===== src/rtl/hazard_pkg.sv =====
// hazard_pkg: shared types and constants for the pipeline hazard controller
// and the pipeline registers it steers.
//   state_t        - controller state encoding (RUN / MDU_WAIT)
//   REG_ADDR_W     - architectural register address width
//   NOP_*          - values the pipeline registers load when bubbled/flushed
//   load_use_hit() - load-use compare between the EX load and the ID sources
package hazard_pkg;

  localparam int REG_ADDR_W = 5;

  typedef enum logic [1:0] {
    RUN      = 2'b00,
    MDU_WAIT = 2'b01
  } state_t;

  // Bubble contents: an all-zero instruction word and all-zero control bits.
  localparam logic [31:0] NOP_INSTR = 32'h0000_0000;
  localparam logic [7:0]  NOP_CTRL  = 8'h00;

  // Register 0 is hard-wired to zero, so a load targeting it never hazards.
  function automatic logic load_use_hit(
    input logic                  mem_read,
    input logic [REG_ADDR_W-1:0] wr_reg,
    input logic [REG_ADDR_W-1:0] rs,
    input logic [REG_ADDR_W-1:0] rt,
    input logic                  uses_rt
  );
    logic zero_dst;
    zero_dst     = (wr_reg == {REG_ADDR_W{1'b0}});
    load_use_hit = mem_read & ~zero_dst &
                   ((wr_reg == rs) | (uses_rt & (wr_reg == rt)));
  endfunction

endpackage


===== src/rtl/hazard_perf_counter.sv =====
// hazard_perf_counter: CNT_W-wide saturating event counter.
//   clk, rst_n : clock, asynchronous active-low reset
//   clear      : synchronous clear, wins over inc
//   inc        : count one event this cycle
//   count      : current value, sticks at all-ones
module hazard_perf_counter
  import hazard_pkg::*;
#(
  parameter int CNT_W = 16
) (
  input  logic             clk,
  input  logic             rst_n,
  input  logic             clear,
  input  logic             inc,
  output logic [CNT_W-1:0] count
);

  // Saturating counter with synchronous clear priority.
  always_ff @(posedge clk or negedge rst_n) begin
    if (!rst_n) begin
      count <= {CNT_W{1'b0}};
    end else if (clear) begin
      count <= {CNT_W{1'b0}};
    end else if (inc && (count != {CNT_W{1'b1}})) begin
      count <= count + CNT_W'(1);
    end else begin
      count <= count;
    end
  end

endmodule


===== src/rtl/pipeline_hazard_controller.sv =====
// pipeline_hazard_controller: stalls/flushes a 5-stage pipeline for hazards
// forwarding cannot cover (load-use, taken branch in EX, multi-cycle MDU).
//   Inputs : ID_rs/ID_rt/ID_UsesRt/ID_MduOp (ID stage), EX_MemRead,
//            EX_WriteRegister, EX_BranchTaken (EX stage), Perf_Clear
//   Outputs: PC_Write, IF_ID_Write, IF_ID_Flush, ID_EX_Write, ID_EX_Bubble,
//            EX_MEM_Bubble (combinational), MDU_Start (registered pulse),
//            State (debug), Stall_Count (saturating stall cycles)
module pipeline_hazard_controller
  import hazard_pkg::*;
#(
  parameter int MDU_CYCLES = 4,
  parameter int CNT_W      = 16
) (
  input  logic                  clk,
  input  logic                  rst_n,
  input  logic [REG_ADDR_W-1:0] ID_rs,
  input  logic [REG_ADDR_W-1:0] ID_rt,
  input  logic                  ID_UsesRt,
  input  logic                  ID_MduOp,
  input  logic                  EX_MemRead,
  input  logic [REG_ADDR_W-1:0] EX_WriteRegister,
  input  logic                  EX_BranchTaken,
  input  logic                  Perf_Clear,
  output logic                  PC_Write,
  output logic                  IF_ID_Write,
  output logic                  IF_ID_Flush,
  output logic                  ID_EX_Write,
  output logic                  ID_EX_Bubble,
  output logic                  EX_MEM_Bubble,
  output logic                  MDU_Start,
  output logic [1:0]            State,
  output logic [CNT_W-1:0]      Stall_Count
);

  localparam int MDU_CNT_W = $clog2(MDU_CYCLES);

  state_t               state_r;
  logic [MDU_CNT_W-1:0] cnt_r;
  logic                 mdu_start_r;
  logic                 load_use_s;
  logic                 dispatch_s;
  logic                 pc_write_s;
  logic                 if_id_write_s;
  logic                 if_id_flush_s;
  logic                 id_ex_write_s;
  logic                 id_ex_bubble_s;
  logic                 ex_mem_bubble_s;

  assign load_use_s = load_use_hit(EX_MemRead, EX_WriteRegister, ID_rs, ID_rt, ID_UsesRt);
  // A wrong-path or load-stalled MDU op must not be dispatched.
  assign dispatch_s = (state_r == RUN) & ID_MduOp & ~load_use_s & ~EX_BranchTaken;

  // Controller FSM: MDU occupancy counter and the registered start pulse.
  always_ff @(posedge clk or negedge rst_n) begin
    if (!rst_n) begin
      state_r     <= RUN;
      cnt_r       <= {MDU_CNT_W{1'b0}};
      mdu_start_r <= 1'b0;
    end else begin
      case (state_r)
        RUN: begin
          if (dispatch_s) begin
            state_r     <= MDU_WAIT;
            cnt_r       <= MDU_CNT_W'(MDU_CYCLES - 1);
            mdu_start_r <= 1'b1;
          end else begin
            state_r     <= RUN;
            cnt_r       <= cnt_r;
            mdu_start_r <= 1'b0;
          end
        end
        MDU_WAIT: begin
          mdu_start_r <= 1'b0;
          if (cnt_r != {MDU_CNT_W{1'b0}}) begin
            state_r <= MDU_WAIT;
            cnt_r   <= cnt_r - MDU_CNT_W'(1);
          end else begin
            state_r <= RUN;
            cnt_r   <= cnt_r;
          end
        end
        default: begin
          state_r     <= RUN;
          cnt_r       <= {MDU_CNT_W{1'b0}};
          mdu_start_r <= 1'b0;
        end
      endcase
    end
  end

  // Output mux: Mealy decode in RUN, counter-driven freeze in MDU_WAIT.
  always_comb begin
    pc_write_s      = 1'b0;
    if_id_write_s   = 1'b0;
    if_id_flush_s   = 1'b0;
    id_ex_write_s   = 1'b0;
    id_ex_bubble_s  = 1'b0;
    ex_mem_bubble_s = 1'b0;
    case (state_r)
      RUN: begin
        id_ex_write_s = 1'b1;
        if (EX_BranchTaken) begin
          pc_write_s     = 1'b1;
          if_id_write_s  = 1'b1;
          if_id_flush_s  = 1'b1;
          id_ex_bubble_s = 1'b1;
        end else if (load_use_s) begin
          id_ex_bubble_s = 1'b1;
        end else begin
          pc_write_s    = 1'b1;
          if_id_write_s = 1'b1;
        end
      end
      MDU_WAIT: begin
        if (cnt_r != {MDU_CNT_W{1'b0}}) begin
          ex_mem_bubble_s = 1'b1;
        end else begin
          pc_write_s    = 1'b1;
          if_id_write_s = 1'b1;
          id_ex_write_s = 1'b1;
        end
      end
      default: begin
        // Illegal encoding: hold the front end and bubble everything for the
        // single cycle before the FSM recovers to RUN.
        if_id_flush_s   = 1'b1;
        id_ex_bubble_s  = 1'b1;
        ex_mem_bubble_s = 1'b1;
      end
    endcase
  end

  // Reset gates the pipeline controls to "freeze and bubble" asynchronously.
  assign PC_Write      = rst_n & pc_write_s;
  assign IF_ID_Write   = rst_n & if_id_write_s;
  assign ID_EX_Write   = rst_n & id_ex_write_s;
  assign IF_ID_Flush   = ~rst_n | if_id_flush_s;
  assign ID_EX_Bubble  = ~rst_n | id_ex_bubble_s;
  assign EX_MEM_Bubble = ~rst_n | ex_mem_bubble_s;
  assign MDU_Start     = mdu_start_r;
  assign State         = state_r;

  hazard_perf_counter #(
    .CNT_W (CNT_W)
  ) u_stall_counter (
    .clk   (clk),
    .rst_n (rst_n),
    .clear (Perf_Clear),
    .inc   (~PC_Write),
    .count (Stall_Count)
  );

endmodule


===== config.mk =====
export PLATFORM = asap7
export DESIGN_NAME = pipeline_hazard_controller
export DESIGN_NICKNAME = d
export VERILOG_FILES = /design/src/rtl/hazard_pkg.sv /design/src/rtl/hazard_perf_counter.sv /design/src/rtl/pipeline_hazard_controller.sv
export SDC_FILE = /design/constraint.sdc
export NUM_CORES = 1
export LEC_CHECK = 0
export BUFFER_PORTS_ARGS = -buffer_cell BUFx4_ASAP7_75t_R
export CORE_MARGIN = 2.5
export CORE_UTILIZATION = 40
export CORNER = TC
export DETAILED_ROUTE_END_ITERATION = 6
export PLACE_DENSITY = 0.64
export SLEW_MARGIN = 5
export SYNTH_ARGS = -nofsm -noshare
export SYNTH_HDL_FRONTEND = slang
export SYNTH_SLANG_ARGS = --single-unit

===== constraint.sdc =====
# times in ps, capacitances in fF
create_clock -name clk -period 1020 [get_ports clk]
set_clock_uncertainty 20 [all_clocks]
set_input_delay 0 -clock clk [delete_from_list [all_inputs] [get_ports clk]]
set_output_delay 0 -clock clk [all_outputs]
set_load 5 [all_outputs]

* After elaboration in Yosys (flattened, before gate mapping)
Cells that the tools add are included.
Word-level totals: ROM bits 0, output and inout port bits 25, flip-flop bits (word level) 21, word-level logic and storage cells 57, memories 0, bits of input ports 22, bits in writable memories 0, bits in latches 0
Cells by class: add/subtract/negate cells 2, muxes and demuxes 22, div/mod/pow operators 0, order comparisons 0, reduce and logical (&&, ||, !) cells 6, $mul 0, shifts and indexed selects 0, bitwise logic cells 17, equal/unequal tests 6
Operators with widths (number):
- 2-to-1 mux 16 bit | 2
- adder 16 x 1 -> 16 bit, second input constant | 1
- != test 16 bit, second input constant | 1
- 2-to-1 mux 1 bit | 11
- == test 5 bit | 2
- one-hot mux 1 bit (2 select lines) | 5
- AND 1 bit | 8
- one-hot mux 2 bit (2 select lines) | 2
- logical NOT 5 bit | 1
- inverter 1 bit | 5
- 2-to-1 mux 2 bit | 2
- != test 2 bit, second input constant | 2
- OR 1 bit | 4
- nonzero test 2 bit | 2
- == test 2 x 1 -> 1 bit, second input constant | 1
- logical NOT 2 bit | 1
- AND reduction 2 bit | 1
- subtractor 2 x 1 -> 2 bit, second input constant | 1
- logical AND 1 bit | 1

* Longest topological paths before layout
Gate-level depths: netlist of the first run.
depth in word-level cells 12, mapped depth 8, gate-level depth less buffers 7

* Modules after synthesis
A second synthesis of the first run with hierarchy kept.
Second synthesis, totals: cell total of the unflattened synthesis 147, area, all modules 19.523 um2
By module, submodules not included:
- hazard_perf_counter | seq. area each 6.065 um2, area each 12.641 um2, instances 1, cells each 93
- pipeline_hazard_controller | seq. area each 1.516 um2, area each 6.882 um2, instances 1, cells each 54

* Least setup slack after synthesis of the first run
Ideal clock, no wire load.
path kind reg2reg, start register state_r[0] (netlist: State[0]), end register u_stall_counter.count[15], required time 972.3 ps, setup slack 667.4 ps, library setup time 27.7 ps, arrival 304.9 ps, cell stages (with the launch flop) 9, clock period less this slack 352.6 ps, buffers on the path 2, path through DFFASRHQNx1 > BUFx2 > AO21x1 > NAND2x1 > AO21x1 > INVx2 > BUFx3 > OR4x1 > AOI21x1
Between the ends: longest elaborated chain between the ends 6, elaborated cells on any way between the ends 7, classes of those cells eq/ne (1); mux (1); bitwise (2); reduce/logical (3)
Ends and longest elaborated chain:
- from (decl) | line pipeline_hazard_controller.sv:37 | state_t state_r;
- from (signal assigned) | line pipeline_hazard_controller.sv:56 | state_r <= RUN;
- from (signal assigned) | line pipeline_hazard_controller.sv:63 | state_r <= MDU_WAIT;
- from (signal assigned) | line pipeline_hazard_controller.sv:67 | state_r <= RUN;
- == test 2 x 1 -> 1 bit / logical NOT 2 bit (equally long branches)
- one-hot mux 1 bit (2 select lines) *
- AND 1 bit *
- net IF_ID_Write | line pipeline_hazard_controller.sv:25 | output logic IF_ID_Write,
- inverter 1 bit * | line pipeline_hazard_controller.sv:149 | .inc (~PC_Write),
- logical AND 1 bit * | line hazard_perf_counter.sv:24 | end else if (inc && (count != {CNT_W{1'b1}})) begin
- nonzero test 2 bit (no source line) *
- to (signal assigned) | line hazard_perf_counter.sv:23 | count <= {CNT_W{1'b0}};
- to (signal assigned) | line hazard_perf_counter.sv:25 | count <= count + CNT_W'(1);
- to (signal assigned) | line hazard_perf_counter.sv:27 | count <= count;
- to (decl) | line hazard_perf_counter.sv:15 | output logic [CNT_W-1:0] count
Mark *: on every way through the listed nets, which the timed path passes. The rest lies on a longest branch. A chain may end at the register's enable or synchronous reset.

* Worst setup path in the final report of the first run
start register u_stall_counter.count[3], end register u_stall_counter.count[10]
Between the ends: longest elaborated chain between the ends 3, elaborated cells on any way between the ends 6, classes of those cells add/sub (1); eq/ne (1); mux (2); reduce/logical (2)
Ends and longest elaborated chain:
- from (signal assigned) | line hazard_perf_counter.sv:21 | count <= {CNT_W{1'b0}};
- from (signal assigned) | line hazard_perf_counter.sv:23
- from (signal assigned) | line hazard_perf_counter.sv:25
- adder 16 x 1 -> 16 bit / != test 16 bit (equally long branches) | line hazard_perf_counter.sv:25, hazard_perf_counter.sv:24
- 2-to-1 mux 16 bit / logical AND 1 bit (equally long branches) | line hazard_perf_counter.sv:24
- 2-to-1 mux 16 bit / nonzero test 2 bit (equally long branches)
Several ways; a longest one is shown, not always the timed one. The select of a mux whose other input is x is not followed.

==> summary.txt, run 1 <==
CTS tree -> built
layout net count -> 253
Worst path most repeated cell -> OR5x1
fraction of layout cells with a size suffix above 1 -> 41.92%
xor and xnor area share after synthesis -> 9.340%
Initial Util -> 43.15%
most common cell in the netlist -> INVx1
Fmax -> 2478 MHz
FF-to-FF setup slack -> 616 ps
Placer Congestion -> 0.5249
worst-skew pair later-pin latency -> 46 ps
top cells by area, synth -> DFFASRHQNx1 37%, XNOR2x2 8.5%, INVx1 5.9%
slowest stage delay, CP -> 81 ps
largest family of logic cells by synthesized area -> simple AND/OR/NAND/NOR gates
sequential standard cell area -> 7.582 µm²
status -> complete, no violations
Routed Wire Length -> 533 µm
routed len/inst -> 1.910 µm
register area share after synthesis -> 36.52%
worst path cell trace -> OR5x1 -> OR5x1 -> NOR2x1 -> OR3x1 -> OAI21x1 -> AOI21x1 -> BUFx2
Die ar. -> 148.9 µm²
# IOs -> 47
Mapped Area -> 20.76 µm²
Clock Path Buffers -> 2
worst-margin pin slew -> 93.84 ps
fillers -> 276
Final HPWL DP -> 437.4 µm
Clock Sinks -> 20
post-synth top area share -> 36.52%
CP max-delay cell -> OR5x1
crit-path leading delay family -> simple AND/OR/NAND/NOR gates
element type at the critical path end -> flip-flop
grt total ovfl -> 0
vias per inst -> 6.086
max-cap violations -> 0
Max IR drop VDD -> 0.4396 mV
Area Growth Syn to Fin -> 34.48%
simple logic cell fraction of the synthesized area -> 26.05%
synthesis-stage register bit count -> 20
YS warnings -> 1
Max-slew headroom -> 70.67%
Iteration-0 DRC Markers -> 22
post-synthesis adder-cell area fraction -> 0%
fin. max-slew vios -> 0
CP Max Fanout -> 13
CTS clk-pin slew, worst paths -> 34 ps
Global Route Usage Sum -> 4.328%
reg2reg path depth -> 7
worst hold slack -> 8.494 ps
dpl ws -> 623.8 ps
Final WS setup -> 616.4 ps
port bufs -> 45
worst hold stages -> 5
Die W -> 12.20 µm
Worst Path Buf+Inv -> 1
Final Power -> 0.00006959 W
Period minus WS final -> 403.6 ps
H-tree levels -> 1
vias in the first global route -> 1621
ys async rst share -> 100.0%
post-synthesis compound-gate area fraction -> 17.91%
Final Hold Vio Count -> 0
pin count of the biggest net entering global routing -> 21
cts bufs inserted -> 3
Synth area leader -> DFFASRHQNx1
Top FF cell, synth -> DFFASRHQNx1
crit share post-route -> 39.57%
synthesized area per cell -> 0.1298 µm²
Post-CTS Setup Inserts -> 0
Post-Route Utilization -> 58.03%
worst r2r dst -> u_stall_counter.count[10]
synth unique cells -> 29
Hold Startpoint -> EX_MemRead
Cells after Synth -> 160
Worst Path Arrival -> 414 ps
Core Rows -> 25
reg2reg start -> u_stall_counter.count[3]
WS Path Type -> reg -> reg
vias -> 1698
RSZ-0062 raised after global routing -> no
Root Driver -> BUFx2
multi-input logic area -> 11.07 µm²
Critical Path RT -> 1031 ps
ANT cells -> 0
first-pass GRT wire length -> 830 µm
setup violators final -> 0
Core Footprint -> 48.11 µm²
Hold Path Class -> in -> reg
# DRC -> 0
DRT antenna net count -> 0
setup TNS -> 0 ps
leakage -> 22.46 nW
Worst Hold End -> MDU_Start
first drt pass iteration count -> 2
overall die height -> 12.20 µm
most frequent cells after synthesis -> 28 x INVx1, 20 x DFFASRHQNx1, 11 x XNOR2x2
PD cells -> 2492 nW/µm²
startpoint types -> flip-flop
## flip-flops by register name, summed over array words and instances, names as in the netlist
signal	flops
MDU_Start	1
cnt_r	2
State	1
u_stall_counter.count	16
## metal layers
layer / wire length (µm) / up-vias / GRT usage (%)
M7: 0 / - / 0
M5: 16 / 0 / 0.8953
M6: 0 / 0 / 0
M1: - / 664 / -
M4: 92 / 23 / 3.777
M3: 255 / 104 / 8.613
M2: 169 / 907 / 7.862
## per-stage QoR
stage                     cell area, µm²  std cells
after global routing               27.92        279
after detailed placement           26.90        265
after floorplan                    21.59        179
after CTS                          27.92        279
after global placement             26.90        265
final                              27.92        279
## tightest hold or removal path, stage by stage
cell     delay (ps)
BUFx4            19
OA21x2           20
NAND2x1          10
AND3x1           22
BUFx2            22
## layout by cell type, fill, tap and decap left out, drive strengths merged
cell type	Yosys	layout
NAND2	2	2
AND4	1	1
XNOR2	12	12
AND3	8	8
OA211	4	4
BUF	9	59
OR4	10	10
AO21	11	11
OA22	2	2
OA21	6	6
TIELO	1	1
DFFASRHQN	20	20
NOR3	2	2
INV	29	29
OR2	5	5
TIEHI	1	20
OR5	5	5
AND5	5	5
OAI21	6	6
OA31	2	2
OR3	5	5
NOR2	7	7
AND2	5	5
AOI21	2	2
## kinds of logic after synthesis
logic type	Yosys count
simple gates	55
flops	20
compound gates	33
other cells	2
xor+xnor	12
buf+inv	38
## where the power goes
part | internal, W | switching, W
Combinational | 0.0000177 | 0.0000191
Sequential | 0.0000187 | 0.00000419
Clock | 0.00000308 | 0.00000682
Total | 0.0000395 | 0.0000301
## how the worst max path moves through the flow
stage | from | endpoint | cells after the start
floorplan | State[0] | u_stall_counter.count[15] | 8
global placement | u_stall_counter.count[1] | u_stall_counter.count[11] | 6
detailed placement | u_stall_counter.count[3] | u_stall_counter.count[11] | 6
CTS | u_stall_counter.count[1] | u_stall_counter.count[10] | 7
global route | u_stall_counter.count[3] | u_stall_counter.count[10] | 7
finish | u_stall_counter.count[3] | u_stall_counter.count[10] | 7
## repair_timing
item | CTS | global route
gates resized for setup | 0 | 0
hold endpoints to repair | 35 | 0
hold buffers | 11 | 0
## area by class of cell
type | instances | share of cell area (%)
well taps | 50 | 5.222
inverters | 29 | 4.595
flip-flops and latches | 20 | 27.15
multi-input cells | 100 | 39.63
clock buffers | 3 | 0.7833
repair buffers | 56 | 19.32
tie cells | 21 | 3.290
No activity file was read; power rests on OpenSTA's default activity.
==> inputs of run 2 (changes only) <==
- PLACE_DENSITY: 0.64 -> 0.66
- clock period: 1020 -> 350 ps (I/O delays scaled with it)
==> run 2 against run 1 <==
  * Largest power group unchanged
  * Register-to-register slack worse by 600 ps
  * Combinational power grew to 3.2 times the previous value
  * Critical path depth is 1 lower
==> summary.txt, run 2 (same netlist as run 1, synthesis figures left out) <==
status -> complete, no violations (unchanged)
first drt pass iteration count -> 2 (unchanged)
Final Hold Vio Count -> 0 (unchanged)
element type at the critical path end -> flip-flop (unchanged)
Clock Path Buffers -> 2 (unchanged)
Largest Register -> u_stall_counter.count (unchanged)
WS Path Type -> reg -> reg (unchanged)
slowest stage delay, CP -> 70 ps (was 81 ps)
Critical Path RT -> 365 ps (was 1031 ps)
vias in the first global route -> 1666 (was 1621)
RSZ-0062 raised after global routing -> no (unchanged)
fin. max-slew vios -> 0 (unchanged)
PD cells -> 7611 nW/µm² (was 2492 nW/µm²)
CTS clk-pin slew, worst paths -> 36 ps (was 34 ps)
Routed Wire Length -> 516 µm (was 533 µm)
Global Route Usage Sum -> 4.208% (was 4.328%)
ANT cells -> 0 (unchanged)
Placed Cells incl. Taps -> 276 (was 265)
Placer Congestion -> 0.5123 (was 0.5249)
Core Rows -> 25 (unchanged)
H-tree levels -> 1 (unchanged)
most common cell after layout, fill and taps aside -> BUFx4 (unchanged)
worst-skew pair later-pin latency -> 47 ps (was 46 ps)
setup TNS -> 0 ps (unchanged)
leakage -> 24.61 nW (was 22.46 nW)
Root Driver -> BUFx2 (unchanged)
crit-path leading delay family -> simple AND/OR/NAND/NOR gates (unchanged)
first-pass GRT wire length -> 812 µm (was 830 µm)
Fmax -> 2970 MHz (was 2478 MHz)
overall die height -> 12.20 µm (unchanged)
Clock Sinks -> 20 (unchanged)
pin count of the biggest net entering global routing -> 21 (unchanged)
Core Footprint -> 48.11 µm² (unchanged)
Final HPWL DP -> 423.9 µm (was 437.4 µm)
CP Max Fanout -> 11 (was 13)
Iteration-0 DRC Markers -> 28 (was 22)
Worst Path Arrival -> 352 ps (was 414 ps)
Period minus WS final -> 336.7 ps (was 403.6 ps)
setup violators final -> 0 (unchanged)
Max IR drop VDD -> 1.473 mV (was 0.4396 mV)
vias -> 1705 (was 1698)
port bufs -> 45 (unchanged)
routed len/inst -> 1.779 µm (was 1.910 µm)
flip-flop count of the largest register after layout -> 16 (unchanged)
most frequent cells in the layout -> 45 x BUFx4, 28 x INVx1, 20 x DFFASRHQNx1, 20 x TIEHIx1, 13 x BUFx2 (was 45 x BUFx4, 28 x INVx1, 20 x DFFASRHQNx1, 20 x TIEHIx1, 14 x BUFx2)
crit share post-route -> 96.19% (was 39.57%)
cts bufs inserted -> 3 (unchanged)
Area Growth Syn to Fin -> 39.96% (was 34.48%)
vias per inst -> 5.879 (was 6.086)
worst-margin pin slew -> 89.84 ps (was 93.84 ps)
Worst Path Buf+Inv -> 1 (unchanged)
Max-slew headroom -> 71.92% (was 70.67%)
CTS tree -> built (unchanged)
Initial Util -> 43.15% (unchanged)
# DRC -> 0 (unchanged)
Top Registers -> u_stall_counter.count (16), cnt_r (2) (unchanged)
max-cap violations -> 0 (unchanged)
CP max-delay cell -> OR5x2 (was OR5x1)
Die ar. -> 148.9 µm² (unchanged)
Die W -> 12.20 µm (unchanged)
Hold Path Class -> in -> reg (unchanged)
layout net count -> 263 (was 253)
DRT antenna net count -> 0 (unchanged)
startpoint types -> flip-flop (unchanged)
worst path cell trace -> OR5x1 -> OR5x2 -> NOR2x1 -> BUFx3 -> OR5x1 -> AND3x1 (was OR5x1 -> OR5x1 -> NOR2x1 -> OR3x1 -> OAI21x1 -> AOI21x1 -> BUFx2)
Worst path most repeated cell -> OR5x1 (unchanged)
fin cells -> 290 (was 279)
grt total ovfl -> 0 (unchanged)
# IOs -> 47 (unchanged)
fraction of layout cells with a size suffix above 1 -> 45.42% (was 41.92%)
-- run 2: timing repair --
action	4_1_cts	5_1_grt
gates resized for setup	0	1
setup endpoints to repair	0	9
setup buffers	0	0
hold endpoints to repair	35	0
hold buffers	10	0
-- run 2: worst paths after layout --
kind	cells past startpoint	end	slack, ps	startpoint
worst min-delay path	5	MDU_Start	6	EX_MemRead
worst max-delay path	6	u_stall_counter.count[2]	13	u_stall_counter.count[2]
worst max register to register	6	u_stall_counter.count[2]	13	u_stall_counter.count[2]
worst min register to register	1	u_stall_counter.count[15]	41	u_stall_counter.count[15]
min in group asynchronous	5	u_stall_counter.count[14]	13	rst_n
max in group asynchronous	5	u_stall_counter.count[1]	269	rst_n
-- run 2: power by group --
| part | switching, W | total, W | internal (W) |
|---|---|---|---|
| sequential | 0.00000796 | 0.0000624 | 0.0000544 |
| combinational | 0.0000616 | 0.000119 | 0.0000577 |
| clock | 0.0000210 | 0.0000395 | 0.0000184 |
-- run 2: through the flow --
step / worst slack [ps] / util [%] / cell area (µm²) / hold WS [ps] / total power (W)
floorplan: 2.412 / - / 21.65 / -41.16 / 0.0001461
global placement: 9.361 / 58.03 / 27.92 / -7.153 / 0.0001808
detailed placement: 1.808 / 58.03 / 27.92 / -6.891 / 0.0001820
CTS: 0.6338 / 60.36 / 29.04 / 4.999 / 0.0002230
global route: 1.659 / 60.39 / 29.06 / 5.619 / 0.0002296
finish: 13.35 / 60.39 / 29.06 / 6.101 / 0.0002212
-- run 2: tightest hold or removal path: cells and delay by family --
family                 cells  cell delay [ps]
AO/OA/AOI/OAI              1               21
AND/OR/NAND/NOR            2               32
buffers and inverters      2               40
-- run 2: metal layers --
metal | wire length, µm | global-route usage (%) | up-vias
M7 | 0 | 0 | -
M6 | 0 | 0 | 0
M5 | 17 | 1.139 | 0
M4 | 90 | 3.537 | 22
M3 | 235 | 8.290 | 110
M2 | 171 | 7.628 | 889
M1 | - | - | 684
-- run 2: layout make-up --
class	count	area (µm²)
tap	50	1.458
timing repair buffer	66	6.284
clock buffer	4	0.3937
inverter	29	1.283
multi-input combinational	100	11.14
sequential	20	7.582
tie	21	0.9185
fill	265	19.06
==> inputs of run 3 (changes only) <==
- CORE_ASPECT_RATIO: default -> 1.1
==> run 3 against run 2 <==
  * Count of clock-buffer cells in the layout did not move
  * Sequential power fell by 0.8%
  * Largest cell class unchanged
  * Setup slack got worse by 4.1 ps
  * Global-route usage rose by 0.40 points
  * Sequential share of layout area fell by 0.48 points
  * Core utilization fell by 0.72 points
==> summary.txt, run 3 (same netlist as run 1, synthesis figures left out) <==
Placed Cells incl. Taps -> 284 (was 276)
setup TNS -> 0 ps (unchanged)
P_int -> 0.0001308 W (was 0.0001305 W)
Finished Cell Area -> 29.60 µm² (was 29.06 µm²)
Max IR drop VDD -> 1.958 mV (was 1.473 mV)
# DRC -> 0 (unchanged)
CTS tree -> built (unchanged)
Placer Congestion -> 0.5081 (was 0.5123)
fraction of layout cells with a size suffix above 1 -> 46.12% (was 45.42%)
Die W -> 11.87 µm (was 12.20 µm)
overall die height -> 12.56 µm (was 12.20 µm)
CP max-delay cell -> DFFASRHQNx1 (was OR5x2)
Global Route Usage Sum -> 4.612% (was 4.208%)
Clock Sinks -> 20 (unchanged)
crit share post-route -> 97.35% (was 96.19%)
vias per inst -> 5.906 (was 5.879)
Clock Path Buffers -> 2 (unchanged)
Period minus WS final -> 340.7 ps (was 336.7 ps)
pin count of the biggest net entering global routing -> 21 (unchanged)
cts bufs inserted -> 3 (unchanged)
Area after DPL -> 28.39 µm² (was 27.92 µm²)
dpl ws -> 7.976 ps (was 1.808 ps)
H-tree levels -> 1 (unchanged)
port bufs -> 45 (unchanged)
Final Hold Vio Count -> 0 (unchanged)
Root Driver -> BUFx2 (unchanged)
sw power -> 0.00009197 W (was 0.00009061 W)
Final HPWL DP -> 459.9 µm (was 423.9 µm)
ANT cells -> 0 (unchanged)
fin cells -> 299 (was 290)
RSZ-0062 raised after global routing -> no (unchanged)
Die ar. -> 149.0 µm² (was 148.9 µm²)
DRT antenna net count -> 0 (unchanged)
worst-skew pair later-pin latency -> 48 ps (was 47 ps)
CP Max Fanout -> 6 (was 11)
Core Footprint -> 49.60 µm² (was 48.11 µm²)
worst hold slack -> 4.070 ps (was 6.101 ps)
status -> complete, no violations (unchanged)
# IOs -> 47 (unchanged)
element type at the critical path end -> flip-flop (unchanged)
Core Rows -> 27 (was 25)
routed len/inst -> 1.863 µm (was 1.779 µm)
FF-to-FF setup slack -> 9 ps (was 13 ps)
vias -> 1766 (was 1705)
Hold Path Class -> in -> reg (unchanged)
PD cells -> 7529 nW/µm² (was 7611 nW/µm²)
grt total ovfl -> 0 (unchanged)
WS Path Type -> reg -> reg (unchanged)
slowest stage delay, CP -> 67 ps (was 70 ps)
Critical Path RT -> 378 ps (was 365 ps)
Iteration-0 DRC Markers -> 41 (was 28)
Clock power frac -> 17.9% (was 17.8%)
worst path cell trace -> OR5x1 -> OR5x1 -> BUFx3 -> OA211x2 -> AO21x2 -> AND5x1 -> AO21x1 (was OR5x1 -> OR5x2 -> NOR2x1 -> BUFx3 -> OR5x1 -> AND3x1)
vias in the first global route -> 1749 (was 1666)
Final WS setup -> 9.282 ps (was 13.35 ps)
max-cap violations -> 0 (unchanged)
Max-slew headroom -> 71.97% (was 71.92%)
Top Registers -> u_stall_counter.count (16), cnt_r (2) (unchanged)
Worst path most repeated cell -> OR5x1 (unchanged)
fin. max-slew vios -> 0 (unchanged)
first drt pass iteration count -> 2 (unchanged)
startpoint types -> flip-flop (unchanged)
most common cell after layout, fill and taps aside -> BUFx4 (unchanged)
leakage -> 25.60 nW (was 24.61 nW)
Largest Register -> u_stall_counter.count (unchanged)
Worst Path Buf+Inv -> 1 (unchanged)
Worst Path Arrival -> 368 ps (was 352 ps)
first-pass GRT wire length -> 893 µm (was 812 µm)
switching share of power -> 41.27% (was 40.97%)
flip-flop count of the largest register after layout -> 16 (unchanged)
layout net count -> 268 (was 263)
Seq pwr share -> 27.8% (was 28.2%)
Initial Util -> 41.86% (was 43.15%)
CTS clk-pin slew, worst paths -> 38 ps (was 36 ps)
crit-path leading delay family -> simple AND/OR/NAND/NOR gates (unchanged)
most frequent cells in the layout -> 45 x BUFx4, 28 x INVx1, 20 x DFFASRHQNx1, 20 x TIEHIx1, 16 x BUFx3 (was 45 x BUFx4, 28 x INVx1, 20 x DFFASRHQNx1, 20 x TIEHIx1, 13 x BUFx2)
worst-margin pin slew -> 89.68 ps (was 89.84 ps)
Routed Wire Length -> 557 µm (was 516 µm)
Fmax -> 2935 MHz (was 2970 MHz)
Area Growth Syn to Fin -> 42.56% (was 39.96%)
combinational group share of total power -> 54.3% (was 54.0%)
setup violators final -> 0 (unchanged)
==> run 3: routing by layer <==
layer | global-route usage [%] | part of all wire, % | routed length [µm]
M2 | 7.953 | 31 | 174
M3 | 9.796 | 51 | 284
M4 | 3.178 | 15 | 83
M5 | 1.470 | 2.7 | 15
M6 | 0 | 0 | 0
M7 | 0 | 0 | 0
==> run 3: stage by stage <==
step	util (%)	power (W)
global route	59.67	0.0002313
CTS	59.49	0.0002239
floorplan	-	0.0001461
finish	59.67	0.0002228
global placement	57.23	0.0001804
detailed placement	57.23	0.0001825
==> run 3: timing repair <==
action / in CTS / in global routing
resized for setup: 0 / 0
endpoints found under the hold margin: 37 / 0
hold buffers: 10 / 0
endpoints found under the setup margin: 0 / 1
setup buffers: 0 / 1
==> run 3: power by group through the flow <==
| stage | registers (W) | logic [W] | clock network (W) |
|---|---|---|---|
| 2_1_floorplan | 0.0000635 | 0.0000826 | 0 |
| 3_3_place_gp | 0.0000633 | 0.000117 | 0 |
| 3_5_place_dp | 0.0000636 | 0.000119 | 0 |
| 4_1_cts | 0.0000618 | 0.000122 | 0.0000406 |
| 5_1_grt | 0.0000625 | 0.000126 | 0.0000429 |
| 6_report | 0.0000619 | 0.000121 | 0.0000400 |
==> run 3: layout make-up <==
class / instances / area [µm²]
sequential: 20 / 7.582
tie: 21 / 0.9185
fill: 281 / 20.00
multi-input combinational: 100 / 11.12
inverter: 29 / 1.283
tap: 54 / 1.575
timing repair buffer: 71 / 6.721
clock buffer: 4 / 0.3937
==> run 3: path summary, 6_finish.rpt <==
check | end | cells past startpoint | from
hold / removal | MDU_Start | 5 | EX_MemRead
min in group asynchronous | cnt_r[0] | 5 | rst_n
hold reg to reg | u_stall_counter.count[15] | 1 | u_stall_counter.count[15]
max in group asynchronous | u_stall_counter.count[3] | 5 | rst_n
setup reg to reg | u_stall_counter.count[3] | 7 | u_stall_counter.count[4]
setup / recovery | u_stall_counter.count[3] | 7 | u_stall_counter.count[4]
==> run 3: worst register-to-register path, delay by kind of cell (launching register included) <==
| kind | cells | stage delay (ps) |
|---|---|---|
| flops | 1 | 67 |
| buf+inv | 1 | 30 |
| simple gates | 3 | 138 |
| compound gates | 3 | 86 |
